**config.mk**
```make
export PLATFORM = asap7
export DESIGN_NAME = q4_result_collector_flat
export DESIGN_NICKNAME = d
export VERILOG_FILES = /design/src/rtl/q4_pkg.sv /design/src/rtl/q4_result_collector_if.sv /design/src/rtl/q4_fifo.sv /design/src/rtl/q4_result_collector.sv /design/src/flat_wrapper.sv
export SDC_FILE = /design/constraint.sdc
export NUM_CORES = 1
export LEC_CHECK = 0
export BUFFER_PORTS_ARGS = -buffer_cell BUFx2_ASAP7_75t_R
export CORE_MARGIN = 2
export CORE_UTILIZATION = 39
export CORNER = TC
export CTS_BUF_LIST = BUFx2_ASAP7_75t_R BUFx4_ASAP7_75t_R BUFx8_ASAP7_75t_R
export DETAILED_ROUTE_END_ITERATION = 7
export GPL_ROUTABILITY_DRIVEN = 0
export PLACE_DENSITY_LB_ADDON = 0.3
export SYNTH_ARGS = -nofsm -noshare
export SYNTH_HDL_FRONTEND = slang
export SYNTH_HIERARCHICAL = 1
export SYNTH_MINIMUM_KEEP_SIZE = 0
export SYNTH_SLANG_ARGS = --single-unit
export TNS_END_PERCENT = 5
```
**constraint.sdc**
```tcl
# times in ps, capacitances in fF
create_clock -name clk -period 330 [get_ports clk]
set_input_delay 33 -clock clk [delete_from_list [all_inputs] [get_ports clk]]
set_output_delay 33 -clock clk [all_outputs]
set_load 5 [all_outputs]
```
**src/rtl/q4_pkg.sv**
```systemverilog
// Shared types and constants for the Q4 result collector.
package q4_pkg;

    localparam logic [1:0] LEGAL_MAX = 2'd3;
    localparam int         RES_W     = 8;

    typedef logic [RES_W-1:0] q4_result_t;

    function automatic logic is_legal(input q4_result_t v);
        return v <= {{(RES_W-2){1'b0}}, LEGAL_MAX};
    endfunction

endpackage

```
**src/rtl/q4_result_collector_if.sv**
```systemverilog
// Valid/ready handshake bundle between the selector stage and the collector.
interface q4_result_collector_if;
    import q4_pkg::*;

    q4_result_t in_data;
    logic       in_valid;
    logic       in_ready;
    q4_result_t out_data;
    logic       out_valid;
    logic       out_ready;

    modport master (output in_data, in_valid, out_ready,
                    input  in_ready, out_data, out_valid);
    modport slave  (input  in_data, in_valid, out_ready,
                    output in_ready, out_data, out_valid);
endinterface

```
**src/rtl/q4_fifo.sv**
```systemverilog
// Registered FIFO storage; count alone tells full from empty, flush empties it.
module q4_fifo
    import q4_pkg::*;
#(
    parameter int DEPTH = 4,
    parameter int W     = RES_W
) (
    input  logic                     clk,
    input  logic                     clear,
    input  logic                     flush,
    input  logic                     push,
    input  logic                     pop,
    input  logic [W-1:0]             wr_data,
    output logic [W-1:0]             rd_data,
    output logic [$clog2(DEPTH):0]   count,
    output logic                     full,
    output logic                     empty
);
    localparam int PTR_W = $clog2(DEPTH);
    localparam int CNT_W = PTR_W + 1;

    logic [W-1:0]     mem_q [DEPTH];
    logic [W-1:0]     mem_d [DEPTH];
    logic [PTR_W-1:0] wr_ptr_q, wr_ptr_d;
    logic [PTR_W-1:0] rd_ptr_q, rd_ptr_d;
    logic [CNT_W-1:0] count_q, count_d;

    always_comb begin
        mem_d    = mem_q;
        wr_ptr_d = wr_ptr_q;
        rd_ptr_d = rd_ptr_q;
        count_d  = count_q;
        if (flush) begin
            wr_ptr_d = '0;
            rd_ptr_d = '0;
            count_d  = '0;
        end else begin
            if (push) begin
                mem_d[wr_ptr_q] = wr_data;
                wr_ptr_d        = wr_ptr_q + PTR_W'(1);
            end
            if (pop) begin
                rd_ptr_d = rd_ptr_q + PTR_W'(1);
            end
            case ({push, pop})
                2'b10:   count_d = count_q + CNT_W'(1);
                2'b01:   count_d = count_q - CNT_W'(1);
                default: count_d = count_q;
            endcase
        end
    end

    always_ff @(posedge clk or negedge clear) begin
        if (!clear) begin
            for (int i = 0; i < DEPTH; i++) mem_q[i] <= '0;
            wr_ptr_q <= '0;
            rd_ptr_q <= '0;
            count_q  <= '0;
        end else begin
            mem_q    <= mem_d;
            wr_ptr_q <= wr_ptr_d;
            rd_ptr_q <= rd_ptr_d;
            count_q  <= count_d;
        end
    end

    assign full    = (count_q == CNT_W'(DEPTH));
    assign empty   = (count_q == '0);
    assign count   = count_q;
    // Stale storage must never leak out while nothing is queued.
    assign rd_data = empty ? '0 : mem_q[rd_ptr_q];

endmodule

```
**src/rtl/q4_result_collector.sv**
```systemverilog
// Q4 result collector: handshake glue, sticky range check, optional hit histograms.
// Histograms are built only when Q4_HISTOGRAM_EN is defined.
module q4_result_collector
    import q4_pkg::*;
#(
    parameter int DEPTH = 4,
    parameter int CNT_W = 8
) (
    input  logic                     clk,
    input  logic                     clear,
    input  logic                     flush,
    q4_result_collector_if.slave     bus,
    output logic [$clog2(DEPTH):0]   count,
    output logic                     range_err,
    input  logic [1:0]               hist_sel,
    output logic [CNT_W-1:0]         hist_count
);
    logic full, empty, push, pop;
    logic range_err_q, range_err_d;

    // in_ready comes straight from full, so a pop never frees space in the same cycle.
    assign bus.in_ready  = !full;
    assign bus.out_valid = !empty;
    assign push          = bus.in_valid && !full;
    assign pop           = !empty && bus.out_ready;

    q4_fifo #(.DEPTH(DEPTH), .W(RES_W)) u_fifo (
        .clk     (clk),
        .clear   (clear),
        .flush   (flush),
        .push    (push),
        .pop     (pop),
        .wr_data (bus.in_data),
        .rd_data (bus.out_data),
        .count   (count),
        .full    (full),
        .empty   (empty)
    );

    always_comb begin
        range_err_d = range_err_q;
        if (flush)
            range_err_d = 1'b0;
        else if (push && !is_legal(bus.in_data))
            range_err_d = 1'b1;
    end

    always_ff @(posedge clk or negedge clear) begin
        if (!clear) range_err_q <= 1'b0;
        else        range_err_q <= range_err_d;
    end

    assign range_err = range_err_q;

`ifdef Q4_HISTOGRAM_EN
    logic [CNT_W-1:0] hist_q [4];
    logic [CNT_W-1:0] hist_d [4];

    always_comb begin
        hist_d = hist_q;
        if (push && !flush && is_legal(bus.in_data)) begin
            if (hist_q[bus.in_data[1:0]] != '1)
                hist_d[bus.in_data[1:0]] = hist_q[bus.in_data[1:0]] + CNT_W'(1);
        end
    end

    always_ff @(posedge clk or negedge clear) begin
        if (!clear) begin
            for (int i = 0; i < 4; i++) hist_q[i] <= '0;
        end else begin
            hist_q <= hist_d;
        end
    end

    assign hist_count = hist_q[hist_sel];
`else
    logic hist_sel_unused;
    assign hist_sel_unused = ^hist_sel;
    assign hist_count      = '0;
`endif

endmodule

```
**src/flat_wrapper.sv**
```systemverilog
// flat-port wrapper written by rule: the top's interface ports become plain ports
module q4_result_collector_flat import q4_pkg::*;
#(
    parameter int DEPTH = 4,
    parameter int CNT_W = 8
)
  (clk, clear, flush, count, range_err, hist_sel, hist_count, bus_in_data, bus_in_valid, bus_out_ready, bus_in_ready, bus_out_data, bus_out_valid);
  q4_result_collector_if bus_i ();
  input  logic clk;
  input  logic clear;
  input  logic flush;
  output logic [$clog2(DEPTH):0] count;
  output logic range_err;
  input  logic [1:0] hist_sel;
  output logic [CNT_W-1:0] hist_count;
  input wire logic [$bits(bus_i.in_data)-1:0] bus_in_data;
  input wire logic [$bits(bus_i.in_valid)-1:0] bus_in_valid;
  input wire logic [$bits(bus_i.out_ready)-1:0] bus_out_ready;
  output wire logic [$bits(bus_i.in_ready)-1:0] bus_in_ready;
  output wire logic [$bits(bus_i.out_data)-1:0] bus_out_data;
  output wire logic [$bits(bus_i.out_valid)-1:0] bus_out_valid;
  assign bus_i.in_data = bus_in_data;
  assign bus_i.in_valid = bus_in_valid;
  assign bus_i.out_ready = bus_out_ready;
  assign bus_in_ready = bus_i.in_ready;
  assign bus_out_data = bus_i.out_data;
  assign bus_out_valid = bus_i.out_valid;
  q4_result_collector #(.DEPTH(DEPTH), .CNT_W(CNT_W)) u_core (.clk(clk), .clear(clear), .flush(flush), .bus(bus_i), .count(count), .range_err(range_err), .hist_sel(hist_sel), .hist_count(hist_count));
endmodule
```
---- After elaboration in Yosys (flattened, before gate mapping) ----
Index checks and enable logic that the tools add are counted.
word-level totals
  bits in registers ....................... 40
  bits of input ports ..................... 15
cells by class
  $add $sub $neg .......................... 4
  magnitude comparators ................... 4
  equal/unequal tests ..................... 3
  multiplexer cells ....................... 15
  bitwise gates (word level) .............. 3
  reductions and logical operators ........ 13
operators with widths
  cell                 count
  $bwmux 32            1
  $mux 8               4
  $bmux 8 s2           1
  $demux 8 s2          1
  $le 8x2->1 const B   1
  $mux 2               4
  $ge 3x3->1 const B   2
  $not 2->3            2
  $pmux 3 s2           1
  $reduce_bool 2->1    3
  $add 2x1->2 const B  2
  $logic_and 1x1->1    4
  $add 3x1->3 const B  1
  $eq 3x3->1 const B   1
  $logic_not 1->1      3
  $logic_not 3->1      1
  $lt 3x1->1 const B   1
  $mux 3               1
  $reduce_bool 3->1    1
  $sub 3x1->3 const B  1
  $eq 2x1->1 const B   1
  $eq 2x2->1 const B   1
  $mux 1               2
  $reduce_and 2->1     1
  $not 1->1            1

---- Longest topological paths before layout ----
Gate-level depths: netlist (run 1).
  word-level depth ........................ 6
  depth in mapped cells ................... 10
  depth with buffers taken out ............ 9

---- Modules after synthesis ----
The synthesis (run 1) kept the hierarchy.
modules (own cells, without submodules)
  module               instances  cells each  area an instance (um^2)
  q4_fifo              1          214         31.216
  q4_result_collector  1          20          1.735

---- Least setup slack after synthesis (run 1) ----
OpenSTA, ideal clock, no wires.
  kind .................................... register to register
  start ................................... reg u_core.u_fifo.count_q[1] (netlist: u_core/u_fifo/count[1])
  end ..................................... reg u_core.u_fifo.count_q[1] (netlist: u_core/u_fifo/count[1])
  library setup time ...................... 18.8 ps
  arrival ................................. 333.3 ps
  slack ................................... -22.1 ps
  stages on the path, launching flop included .. 11
  path buffers ............................ 1
  path through ............................ DFFASRHQNx1 INVx1 OR3x1 BUFx2 INVx1 INVx1 AND2x2 INVx1 AND3x1 OA21x2 OA21x2
between the ends
  cells in the longest elaborated chain, start to end .. 6
  elaborated cells between the ends (all ways) .. 13
RTL lines
  element                                   RTL line                   source
  start, declared                           q4_fifo.sv:26              logic [CNT_W-1:0] count_q, count_d;
  start signal, assigned                    q4_fifo.sv:63              count_q <= count_d;
  $logic_not 3->1 *                         q4_fifo.sv:68              assign empty = (count_q == '0);
  net u_core.empty                          q4_result_collector.sv:18  logic full, empty, push, pop;
  $logic_not 1->1 *                         --
  net bus_out_valid                         flat_wrapper.sv:21         output wire logic [$bits(bus_i.out_valid)-1:0] bus_out_valid;
  $logic_and 1x1->1 *                       q4_result_collector.sv:25  assign pop = !empty && bus.out_ready;
  net u_core.pop                            q4_result_collector.sv:18
  $eq 2x1->1 or $eq 2x2->1 (tied branches)  q4_fifo.sv:45              case ({push, pop})
  $pmux 3 s2                                q4_fifo.sv:45
  $mux 3                                    q4_fifo.sv:33              if (flush) begin
Mark *: on every way through the listed nets, which the timed path passes. The rest lies on a longest branch.
A chain may end at the register's enable or synchronous reset.

---- Worst setup path after layout (run 1) ----
  start ................................... reg u_core.u_fifo.count_q[1] (netlist: u_core/u_fifo/count[1])
  end ..................................... reg u_core/u_fifo/mem_q[4] (netlist name)
between the ends
  cells in the longest elaborated chain, start to end .. 4
RTL lines
  element                            RTL line                   source
  $eq 3x3->1                         q4_fifo.sv:67              assign full = (count_q == CNT_W'(DEPTH));
  net u_core.full                    q4_result_collector.sv:18
  $logic_not 1->1                    q4_result_collector.sv:24  assign push = bus.in_valid && !full;
  $logic_and 1x1->1                  q4_result_collector.sv:24
  net u_core.push                    q4_result_collector.sv:18
  $reduce_and 2->1 (no source line)  --
  end signal, assigned               q4_fifo.sv:60              mem_q <= mem_d;
  end, declared                      q4_fifo.sv:22              logic [W-1:0] mem_q [DEPTH];
The timed path passes the listed nets, and every way through them passes these cells.

==> impl_metrics.json, run 1 <==
{
  "cp_slowest_cell": "DFFASRHQNx1",
  "top_usage_layer": "M2",
  "startpoint": "u_core/u_fifo/count[1]$_DFFE_PN0P_",
  "setup_viol": 0,
  "achievable-frequency_mhz": 3220,
  "cts_tree": "done",
  "hold_viol": 0,
  "cp_num_buf_inv": 3,
  "yosys.area.top_type": "DFFASRHQNx1",
  "powerDensity_nw_per_um2": 18900,
  "fin_tns_setup_ps": 0,
  "rows": 33,
  "rsz0062_at_grt": "false",
  "final_common_cell": "NAND2x1",
  "grt_max_degree": 41,
  "fin_crit_sh_pct": 94.1,
  "status": "finished clean",
  "m3_length_um": 293,
  "crit_arrival_ps": 349,
  "hpwl_um": 432,
  "clk_pin_slew_ps": 36,
  "vias": 2198,
  "placed_area_um2": 36.7,
  "synth_area_leaders": "DFFASRHQNx1, NAND2x1, OA21x2",
  "grt-ovfl-total": 0,
  "cts_setup_buffers": 0,
  "ys_seq_elements": 40,
  "worstMarginPinSlew_ps": 178,
  "ys_types": 25,
  "endpoint_kind": "register",
  "synth_area_um2": 33.0,
  "drive_gt1_share_pct": 38.0,
  "cts.sinks": 40,
  "io_buffers": 26,
  "skew_ps": 4.49,
  "startpoint_type": "register",
  "required_ps": 369,
  "hold_class": "in -> reg",
  "firstDrtPassIters": 3,
  "io_pins": 37,
  "yosys.area.top_type_share_pct": 46.0,
  "final_cell_mix": "NAND2x1, DFFASRHQNx1, TIEHIx1, BUFx2, OA21x2",
  "cts_inserted_buffers": 5,
  "track_usage_pct": 4.38,
  "critPathMaxFanout": 16,
  "vias_per_cell": 5.92,
  "ctsRootBufferMaster": "BUFx2",
  "finalInstanceArea_um2": 38.0,
  "use_m4_pct": 1.70,
  "cts_buffer_depth": 2,
  "hp-start": "flush",
  "drc_errors": 0,
  "yosysSeqAreaShare_pct": 46.0,
  "dpl.cell_count": 355,
  "path_class": "reg -> reg",
  "maxCapViolCount": 0,
  "fin_nets": 319,
  "syn_inst": 234,
  "cp_top_family": "simple AND/OR/NAND/NOR gates",
  "slew_viol_final": 0,
  "use_m2_pct": 10.2,
  "syn2layout_area_growth_pct": 15.4,
  "wirelength_um": 629,
  "period_needed_ps": 310,
  "wl_per_cell_um": 1.70,
  "maxSlewHeadroom_pct": 44.2,
  "grt_pass1_vias": 1934,
  "total_leakage_power_uw": 0.0257,
  "postLayoutCoreUtil_pct": 46.7,
  "initial_core_util_pct": 40.5,
  "ir_drop_uv": 4320,
  "diodes": 0,
  "slowest_delay_ps": 85,
  "m2_length_um": 261,
  "timing.rr.start": "u_core/u_fifo/count[1]$_DFFE_PN0P_",
  "coreArea_um2": 81.3,
  "ant_nets": 0,
  "dr.first_iter.drc_count": 35,
  "cp_cell_sequence": "AND3x1, INVx1, AND2x2, INVx4, OR4x1, BUFx3, NAND2x1, OA21x2",
  "total_power_uw": 718,
  "die_w_um": 13.2,
  "synth_warnings": 34,
  "wl_m4_um": 51,
  "syn_area_per_cell_um2": 0.141,
  "m3_usage_pct": 8.14,
  "fp.dieArea_um2": 174,
  "h-tree-depth": 2,
  "clk_latency_ps": 53,
  "die_h_um": 13.2,
  "grt_pass1_wl_um": 1000,
  "fin_cells": 371
}
[cells in the mapped netlist, drive strengths merged]
cell type	n
BUF	22
OAI21	1
TIELO	1
OA211	17
NAND2	41
AND3	5
OR3	3
XNOR2	4
OA21	34
NOR3	1
TIEHI	2
NOR2	8
AO21	10
AND2	6
DFFASRHQN	40
OR4	7
INV	30
AND4	2
[sequential cells by signal, summed over array words and instances, names as in the netlist]
signal,cells
u_core/u_fifo/mem_q,32
u_core/u_fifo/count,3
u_core/u_fifo/rd_ptr_q,2
u_core/u_fifo/wr_ptr_q,2
u_core/range_err,1
[cells by family after synthesis]
logic type                count (synthesis)  synth area share [%]
AOI/OAI and AO/OA                        62                  19.6
xor gates and xnor gates                  4                  1.95
buffers and inverters                    52                  12.0
DFF                                      40                  46.0
other                                     3                 0.398
and+or+nand+nor                          73                  20.0
[routing by layer]
layer / vias up / share of wire, %
M7: - / 0
M6: 0 / 0
M5: 0 / 3.7
M4: 26 / 8.1
M3: 101 / 47
M2: 1227 / 41
M1: 844 / -
[stage by stage]
step	setup WS, ps	hold WS, ps
2_1_floorplan	0.333	11.8
3_3_place_gp	29.8	64.7
3_5_place_dp	27.7	63.9
4_1_cts	13.3	0.245
5_1_grt	4.46	5.63
6_report	19.5	9.15
[worst min-delay path: cells and delay by family]
kind / cells / cell delay, ps
buffers and inverters: 2 / 33
and+or+nand+nor: 1 / 17
[where the power goes]
group	total (µW)	switching [µW]	leakage, µW	internal, µW
clock	73.9	46.7	0.000682	27.2
sequential	267	47.1	0.00730	219
combinational	378	190	0.0177	188
total	718	284	0.0257	434
[repair_timing]
action / in CTS / in global routing
endpoints found under the setup margin: 0 / 4
gates resized for setup: 0 / 2
endpoints found under the hold margin: 12 / 15
hold buffers: 4 / 4
[worst paths after layout]
path | end | slack (ps) | cells past startpoint
worst max-delay path | u_core/u_fifo/mem_q[4]$_DFFE_PN0P_ | 20 | 8
worst min-delay path | u_core/u_fifo/wr_ptr_q[1]$_DFFE_PN0P_ | 9 | 3
worst max register to register | u_core/u_fifo/mem_q[4]$_DFFE_PN0P_ | 20 | 8
worst min register to register | u_core/u_fifo/mem_q[22]$_DFFE_PN0P_ | 68 | 2
max in group asynchronous | u_core/u_fifo/mem_q[24]$_DFFE_PN0P_ | 285 | 1
min in group asynchronous | u_core/u_fifo/mem_q[29]$_DFFE_PN0P_ | 9 | 1
[area by class of cell]
class	instances	area (µm²)
Fill cell	431	43.3
Clock buffer	6	0.539
Tap cell	66	1.92
Inverter	30	1.44
Tie cell	48	2.10
Sequential cell	40	15.2
Timing Repair Buffer	40	3.03
Multi-Input combinational cell	139	13.7
Clock inverter	2	0.117
Power figures use the tool's default switching activity.
==> run 2, diff against run 1 <==
--- a/config.mk
+++ b/config.mk
@@ -6,10 +6,10 @@
 export NUM_CORES = 1
 export LEC_CHECK = 0
 export BUFFER_PORTS_ARGS = -buffer_cell BUFx2_ASAP7_75t_R
-export CORE_MARGIN = 2
 export CORE_UTILIZATION = 39
 export CORNER = TC
 export CTS_BUF_LIST = BUFx2_ASAP7_75t_R BUFx4_ASAP7_75t_R BUFx8_ASAP7_75t_R
+export CTS_CLUSTER_DIAMETER = 8
 export DETAILED_ROUTE_END_ITERATION = 7
 export GPL_ROUTABILITY_DRIVEN = 0
 export PLACE_DENSITY_LB_ADDON = 0.3
==> run 2 against run 1 <==
  * Register-to-register slack worse by 6 ps
  * Maximum frequency down 2.7%
  * First-iteration DRC count up 29%
  * Sequential share of layout area up 0.11 points
  * Hold slack worse by 5.9 ps
  * Non-clock buffer count down 1
==> impl_metrics.json, run 2 (same netlist as run 1, synthesis figures left out) <==
{
  "worstReg2RegEnd": "u_core/u_fifo/mem_q[15]$_DFFE_PN0P_",
  "r2r.worst_path.cells": 8,
  "h-tree-depth": 2,
  "switching_share_pct": 39.4,
  "ctsResizeCount": 0,
  "cp_top_family": "buffers and inverters",
  "fin_nets": 318,
  "grt_pass1_wl_um": 939,
  "fill_cells": 458,
  "track_usage_pct": 5.93,
  "hold_class": "in -> reg",
  "cts_tree": "done",
  "p_int_uw": 434,
  "ctsRootBufferMaster": "BUFx2",
  "grt_pass1_vias": 2015,
  "clk_latency_ps": 54,
  "hold_viol": 0,
  "setup_viol": 0,
  "initial_core_util_pct": 40.5,
  "cp_slowest_cell": "DFFASRHQNx1",
  "cts.sinks": 40,
  "endpoint_kind": "output port",
  "holdPathEnd": "u_core/u_fifo/mem_q[26]$_DFFE_PN0P_",
  "io_buffers": 26,
  "maxSlewHeadroom_pct": 44.8,
  "maxCapViolCount": 0,
  "drc_errors": 0,
  "die_w_um": 11.2,
  "cp_cell_sequence": "BUFx3, NAND2x1, OA211x2, OA21x2, BUFx2",
  "cts_buffer_depth": 2,
  "fp.dieArea_um2": 125,
  "holdBufCountCts": 4,
  "worstMarginPinSlew_ps": 177,
  "coreArea_um2": 81.3,
  "ant_nets": 0,
  "drive_gt1_share_pct": 37.8,
  "total_power_uw": 716,
  "wl_m4_um": 49,
  "required_ps": 297,
  "skew_ps": 5.95,
  "vias_per_cell": 5.90,
  "power_frac_clock_pct": 10.3,
  "pwr-share-seq_pct": 37.2,
  "p_comb_share_pct": 52.6,
  "wirelength_um": 584,
  "powerDensity_nw_per_um2": 18900,
  "clk_pin_slew_ps": 38,
  "switchingPower_uw": 282,
  "slew_viol_final": 0,
  "hpwl_um": 385,
  "critPathMaxFanout": 35,
  "largest_reg_flops": 32,
  "die_h_um": 11.2,
  "startpoint_type": "register",
  "syn2layout_area_growth_pct": 15.0,
  "crit_arrival_ps": 286,
  "fin_crit_sh_pct": 96.7,
  "final_common_cell": "NAND2x1",
  "status": "finished clean",
  "io_pins": 37,
  "grt_max_degree": 41,
  "final_cell_mix": "NAND2x1, DFFASRHQNx1, TIEHIx1, BUFx2, OA21x2",
  "cp_num_buf_inv": 2,
  "path_class": "reg -> out",
  "timing.rr.start": "u_core/u_fifo/count[1]$_DFFE_PN0P_",
  "m3_length_um": 272,
  "rsz0062_at_grt": "false",
  "m2_length_um": 243,
  "top_register": "u_core/u_fifo/mem_q",
  "achievable-frequency_mhz": 3130,
  "rows": 33,
  "ir_drop_uv": 3970,
  "period_needed_ps": 319,
  "firstDrtPassIters": 3,
  "hold_path_depth": 2,
  "diodes": 0,
  "vias": 2182,
  "slowest_delay_ps": 61,
  "cts_inserted_buffers": 5,
  "total_leakage_power_uw": 0.0256,
  "fin_tns_setup_ps": 0,
  "ff2ff_setup_slack_ps": 13,
  "wl_per_cell_um": 1.58,
  "grt-ovfl-total": 0,
  "dr.first_iter.drc_count": 45,
  "cts_setup_buffers": 0,
  "hp-start": "bus_in_data[2]"
}
-- run 2: changes by cell type in the layout (fill, tap and decap cells not counted), sizes merged --
cell,change
BUF,-1
-- run 2: stage by stage --
stage / instance area (µm²) / instances / setup slack, ps / utilization [%] / hold WS [ps]
after CTS: 37.7 / 367 / 12.5 / 46.4 / 1.49
after floorplan: 35.0 / 279 / 0.333 / - / 11.8
after detailed placement: 36.7 / 355 / 27.1 / 45.2 / 64.1
after global placement: 36.7 / 355 / 29.7 / 45.2 / 63.6
final: 37.9 / 370 / 11.0 / 46.6 / 3.21
after global routing: 37.9 / 370 / 1.16 / 46.6 / 0.121
-- run 2: metal layers --
layer	global-route usage [%]	part of all wire, %	vias to the layer above
M6	0	0	0
M7	0	0	-
M4	1.98	8.4	22
M2	14.2	42	1216
M3	11.1	47	102
M5	1.75	2.9	0
M1	-	-	842
-- run 2: area by class of cell --
type	instances	area [µm²]	area share, %
clock inverter	2	0.117	0.308
tap	66	1.92	5.08
sequential	40	15.2	40.0
timing repair buffer	39	2.93	7.73
inverter	30	1.44	3.81
clock buffer	6	0.539	1.42
tie	48	2.10	5.54
multi-input combinational	139	13.7	36.1
-- run 2: power groups by stage --
| stage | Combinational, µW | Clock, µW | Sequential (µW) |
|---|---|---|---|
| finish | 377 | 73.4 | 266 |
| global route | 395 | 78.6 | 270 |
| CTS | 378 | 74.5 | 266 |
| detailed placement | 376 | 0 | 271 |
| global placement | 374 | 0 | 271 |
| floorplan | 326 | 0 | 267 |
-- run 2: worst max-delay path by stage --
stage | start | to | slack (ps) | depth (start not counted)
finish | u_core/u_fifo/rd_ptr_q[0]$_DFFE_PN0P_ | bus_out_data[5] | 11 | 5
global route | u_core/u_fifo/rd_ptr_q[0]$_DFFE_PN0P_ | bus_out_data[7] | 1 | 5
CTS | u_core/u_fifo/rd_ptr_q[0]$_DFFE_PN0P_ | bus_out_data[6] | 13 | 5
detailed placement | u_core/u_fifo/count[1]$_DFFE_PN0P_ | u_core/u_fifo/mem_q[14]$_DFFE_PN0P_ | 27 | 8
global placement | u_core/u_fifo/count[1]$_DFFE_PN0P_ | u_core/u_fifo/mem_q[12]$_DFFE_PN0P_ | 30 | 8
floorplan | u_core/u_fifo/count[1]$_DFFE_PN0P_ | u_core/u_fifo/count[1]$_DFFE_PN0P_ | 0.3 | 10
-- run 2: worst register-to-register path: stages (launching register included) --
cell,delay [ps]
DFFASRHQNx1,86
AND3x1,28
INVx1,11
AND2x2,36
INVx4,16
OR4x1,39
BUFx3,35
NAND2x1,25
OA21x2,23
==> run 3, diff against run 2 <==
--- a/config.mk
+++ b/config.mk
@@ -13,6 +13,7 @@
 export DETAILED_ROUTE_END_ITERATION = 7
 export GPL_ROUTABILITY_DRIVEN = 0
 export PLACE_DENSITY_LB_ADDON = 0.3
+export RECOVER_POWER = 100
 export SYNTH_ARGS = -nofsm -noshare
 export SYNTH_HDL_FRONTEND = slang
 export SYNTH_HIERARCHICAL = 1
==> run 3 against run 2 <==
  * Maximum frequency unchanged
  * First-iteration DRC count stayed put
  * Sequential share of layout area about the same
  * Clock-buffer cell count stayed put
  * Flip-flop and latch count did not move
  * Register-to-register slack hardly changed
  * Routed wire length unchanged
  * Global-route usage stayed put
  * Die area did not move
==> impl_metrics.json, run 3 (same netlist as run 1, synthesis figures left out) <==
{
  "timing.rr.start": "u_core/u_fifo/count[1]$_DFFE_PN0P_",
  "fin_tns_setup_ps": 0,
  "rows": 33,
  "hpwl_um": 385,
  "required_ps": 297,
  "ctsResizeCount": 0,
  "drive_gt1_share_pct": 37.2,
  "ir_drop_uv": 3970,
  "period_needed_ps": 319,
  "track_usage_pct": 5.93,
  "rsz0062_at_grt": "false",
  "place_ws_ps": 27.1,
  "slowest_delay_ps": 61,
  "hold_viol": 0,
  "placed_area_um2": 36.7,
  "postLayoutCoreUtil_pct": 46.6,
  "startpoint_type": "register",
  "skew_ps": 5.95,
  "syn2layout_area_growth_pct": 15.0,
  "endpoint_kind": "output port",
  "cts_buffer_depth": 2,
  "vias_per_cell": 5.90,
  "vias": 2182,
  "status": "finished clean",
  "clk_pin_slew_ps": 38,
  "startpoint": "u_core/u_fifo/rd_ptr_q[0]$_DFFE_PN0P_",
  "cts_tree": "done",
  "clk_latency_ps": 54,
  "hold_class": "in -> reg",
  "diodes": 0,
  "grt-ovfl-total": 0,
  "cp_cell_sequence": "BUFx3, NAND2x1, OA211x2, OA21x2, BUFx2",
  "finalInstanceArea_um2": 37.9,
  "fin_nets": 318,
  "powerDensity_nw_per_um2": 18900,
  "largest_reg_flops": 32,
  "ctsRootBufferMaster": "BUFx2",
  "ant_nets": 0,
  "wirelength_um": 584,
  "drc_errors": 0,
  "top_register": "u_core/u_fifo/mem_q",
  "die_w_um": 11.2,
  "dr.first_iter.drc_count": 45,
  "worstMarginPinSlew_ps": 177,
  "grt_max_degree": 41,
  "grt_pass1_wl_um": 939,
  "initial_core_util_pct": 40.5,
  "firstDrtPassIters": 3,
  "wl_per_cell_um": 1.58,
  "maxCapViolCount": 0,
  "slew_viol_final": 0,
  "fin_crit_sh_pct": 96.7,
  "total_leakage_power_uw": 0.0256,
  "cp_num_buf_inv": 2,
  "finalWorstSetupSlack_ps": 11.0,
  "final_common_cell": "NAND2x1",
  "grt_pass1_vias": 2015,
  "crit_arrival_ps": 286,
  "total_power_uw": 716,
  "critPathMaxFanout": 35,
  "io_buffers": 26,
  "cts.sinks": 40,
  "coreArea_um2": 81.3,
  "cp_slowest_cell": "DFFASRHQNx1",
  "io_pins": 37,
  "die_h_um": 11.2,
  "h-tree-depth": 2,
  "cts_inserted_buffers": 5,
  "maxSlewHeadroom_pct": 44.8,
  "final_cell_mix": "NAND2x1, DFFASRHQNx1, TIEHIx1, BUFx2, OA21x2",
  "path_class": "reg -> out",
  "fp.dieArea_um2": 125,
  "achievable-frequency_mhz": 3130,
  "hp-start": "bus_in_data[2]",
  "setup_viol": 0,
  "cp_top_family": "buffers and inverters"
}
==> run 3: final cells by class <==
| cell class | instances | area [µm²] |
|---|---|---|
| Fill cell | 457 | 43.4 |
| Sequential cell | 40 | 15.2 |
| Multi-Input combinational cell | 139 | 13.7 |
| Timing Repair Buffer | 39 | 2.93 |
| Tie cell | 48 | 2.10 |
| Tap cell | 66 | 1.92 |
| Inverter | 30 | 1.41 |
| Clock buffer | 6 | 0.539 |
| Clock inverter | 2 | 0.117 |
==> run 3: worst reg2reg max path: cells and delay by family, from the launching register on <==
| family | cells | stage delay, ps |
|---|---|---|
| AOI/OAI and AO/OA | 1 | 23 |
| and+or+nand+nor | 4 | 129 |
| buffers and inverters | 3 | 62 |
| DFF | 1 | 86 |
==> run 3: what timing repair did <==
item	CTS	global route
hold buffers	4	3
setup buffers	0	0
hold endpoints to repair	10	7
==> run 3: final timing paths <==
kind	endpoint	slack [ps]	depth (start not counted)
max	bus_out_data[5]	11	5
min	u_core/u_fifo/mem_q[26]$_DFFE_PN0P_	3	2
max reg2reg	u_core/u_fifo/mem_q[15]$_DFFE_PN0P_	13	8
min reg2reg	u_core/u_fifo/mem_q[20]$_DFFE_PN0P_	68	2
max in group asynchronous	u_core/u_fifo/mem_q[1]$_DFFE_PN0P_	286	1
min in group asynchronous	u_core/u_fifo/mem_q[18]$_DFFE_PN0P_	8	1
==> run 3: metrics by stage <==
step	hold WS (ps)	cells
after floorplan	11.8	279
after global placement	63.6	355
after detailed placement	64.1	355
after CTS	1.49	367
after global routing	0.121	370
final	3.21	370
==> run 3: power breakdown <==
part / internal [µW] / leakage, µW / switching, µW
Combinational: 187 / 0.0176 / 189
Clock: 27.2 / 0.000682 / 46.3
Sequential: 219 / 0.00730 / 46.2
==> run 3: metal layers <==
metal | vias up | routed length [µm] | track usage (%)
M1 | 842 | - | -
M2 | 1216 | 243 | 14.2
M3 | 102 | 272 | 11.1
M4 | 22 | 49 | 1.98
M5 | 0 | 17 | 1.75
M6 | 0 | 0 | 0
M7 | - | 0 | 0
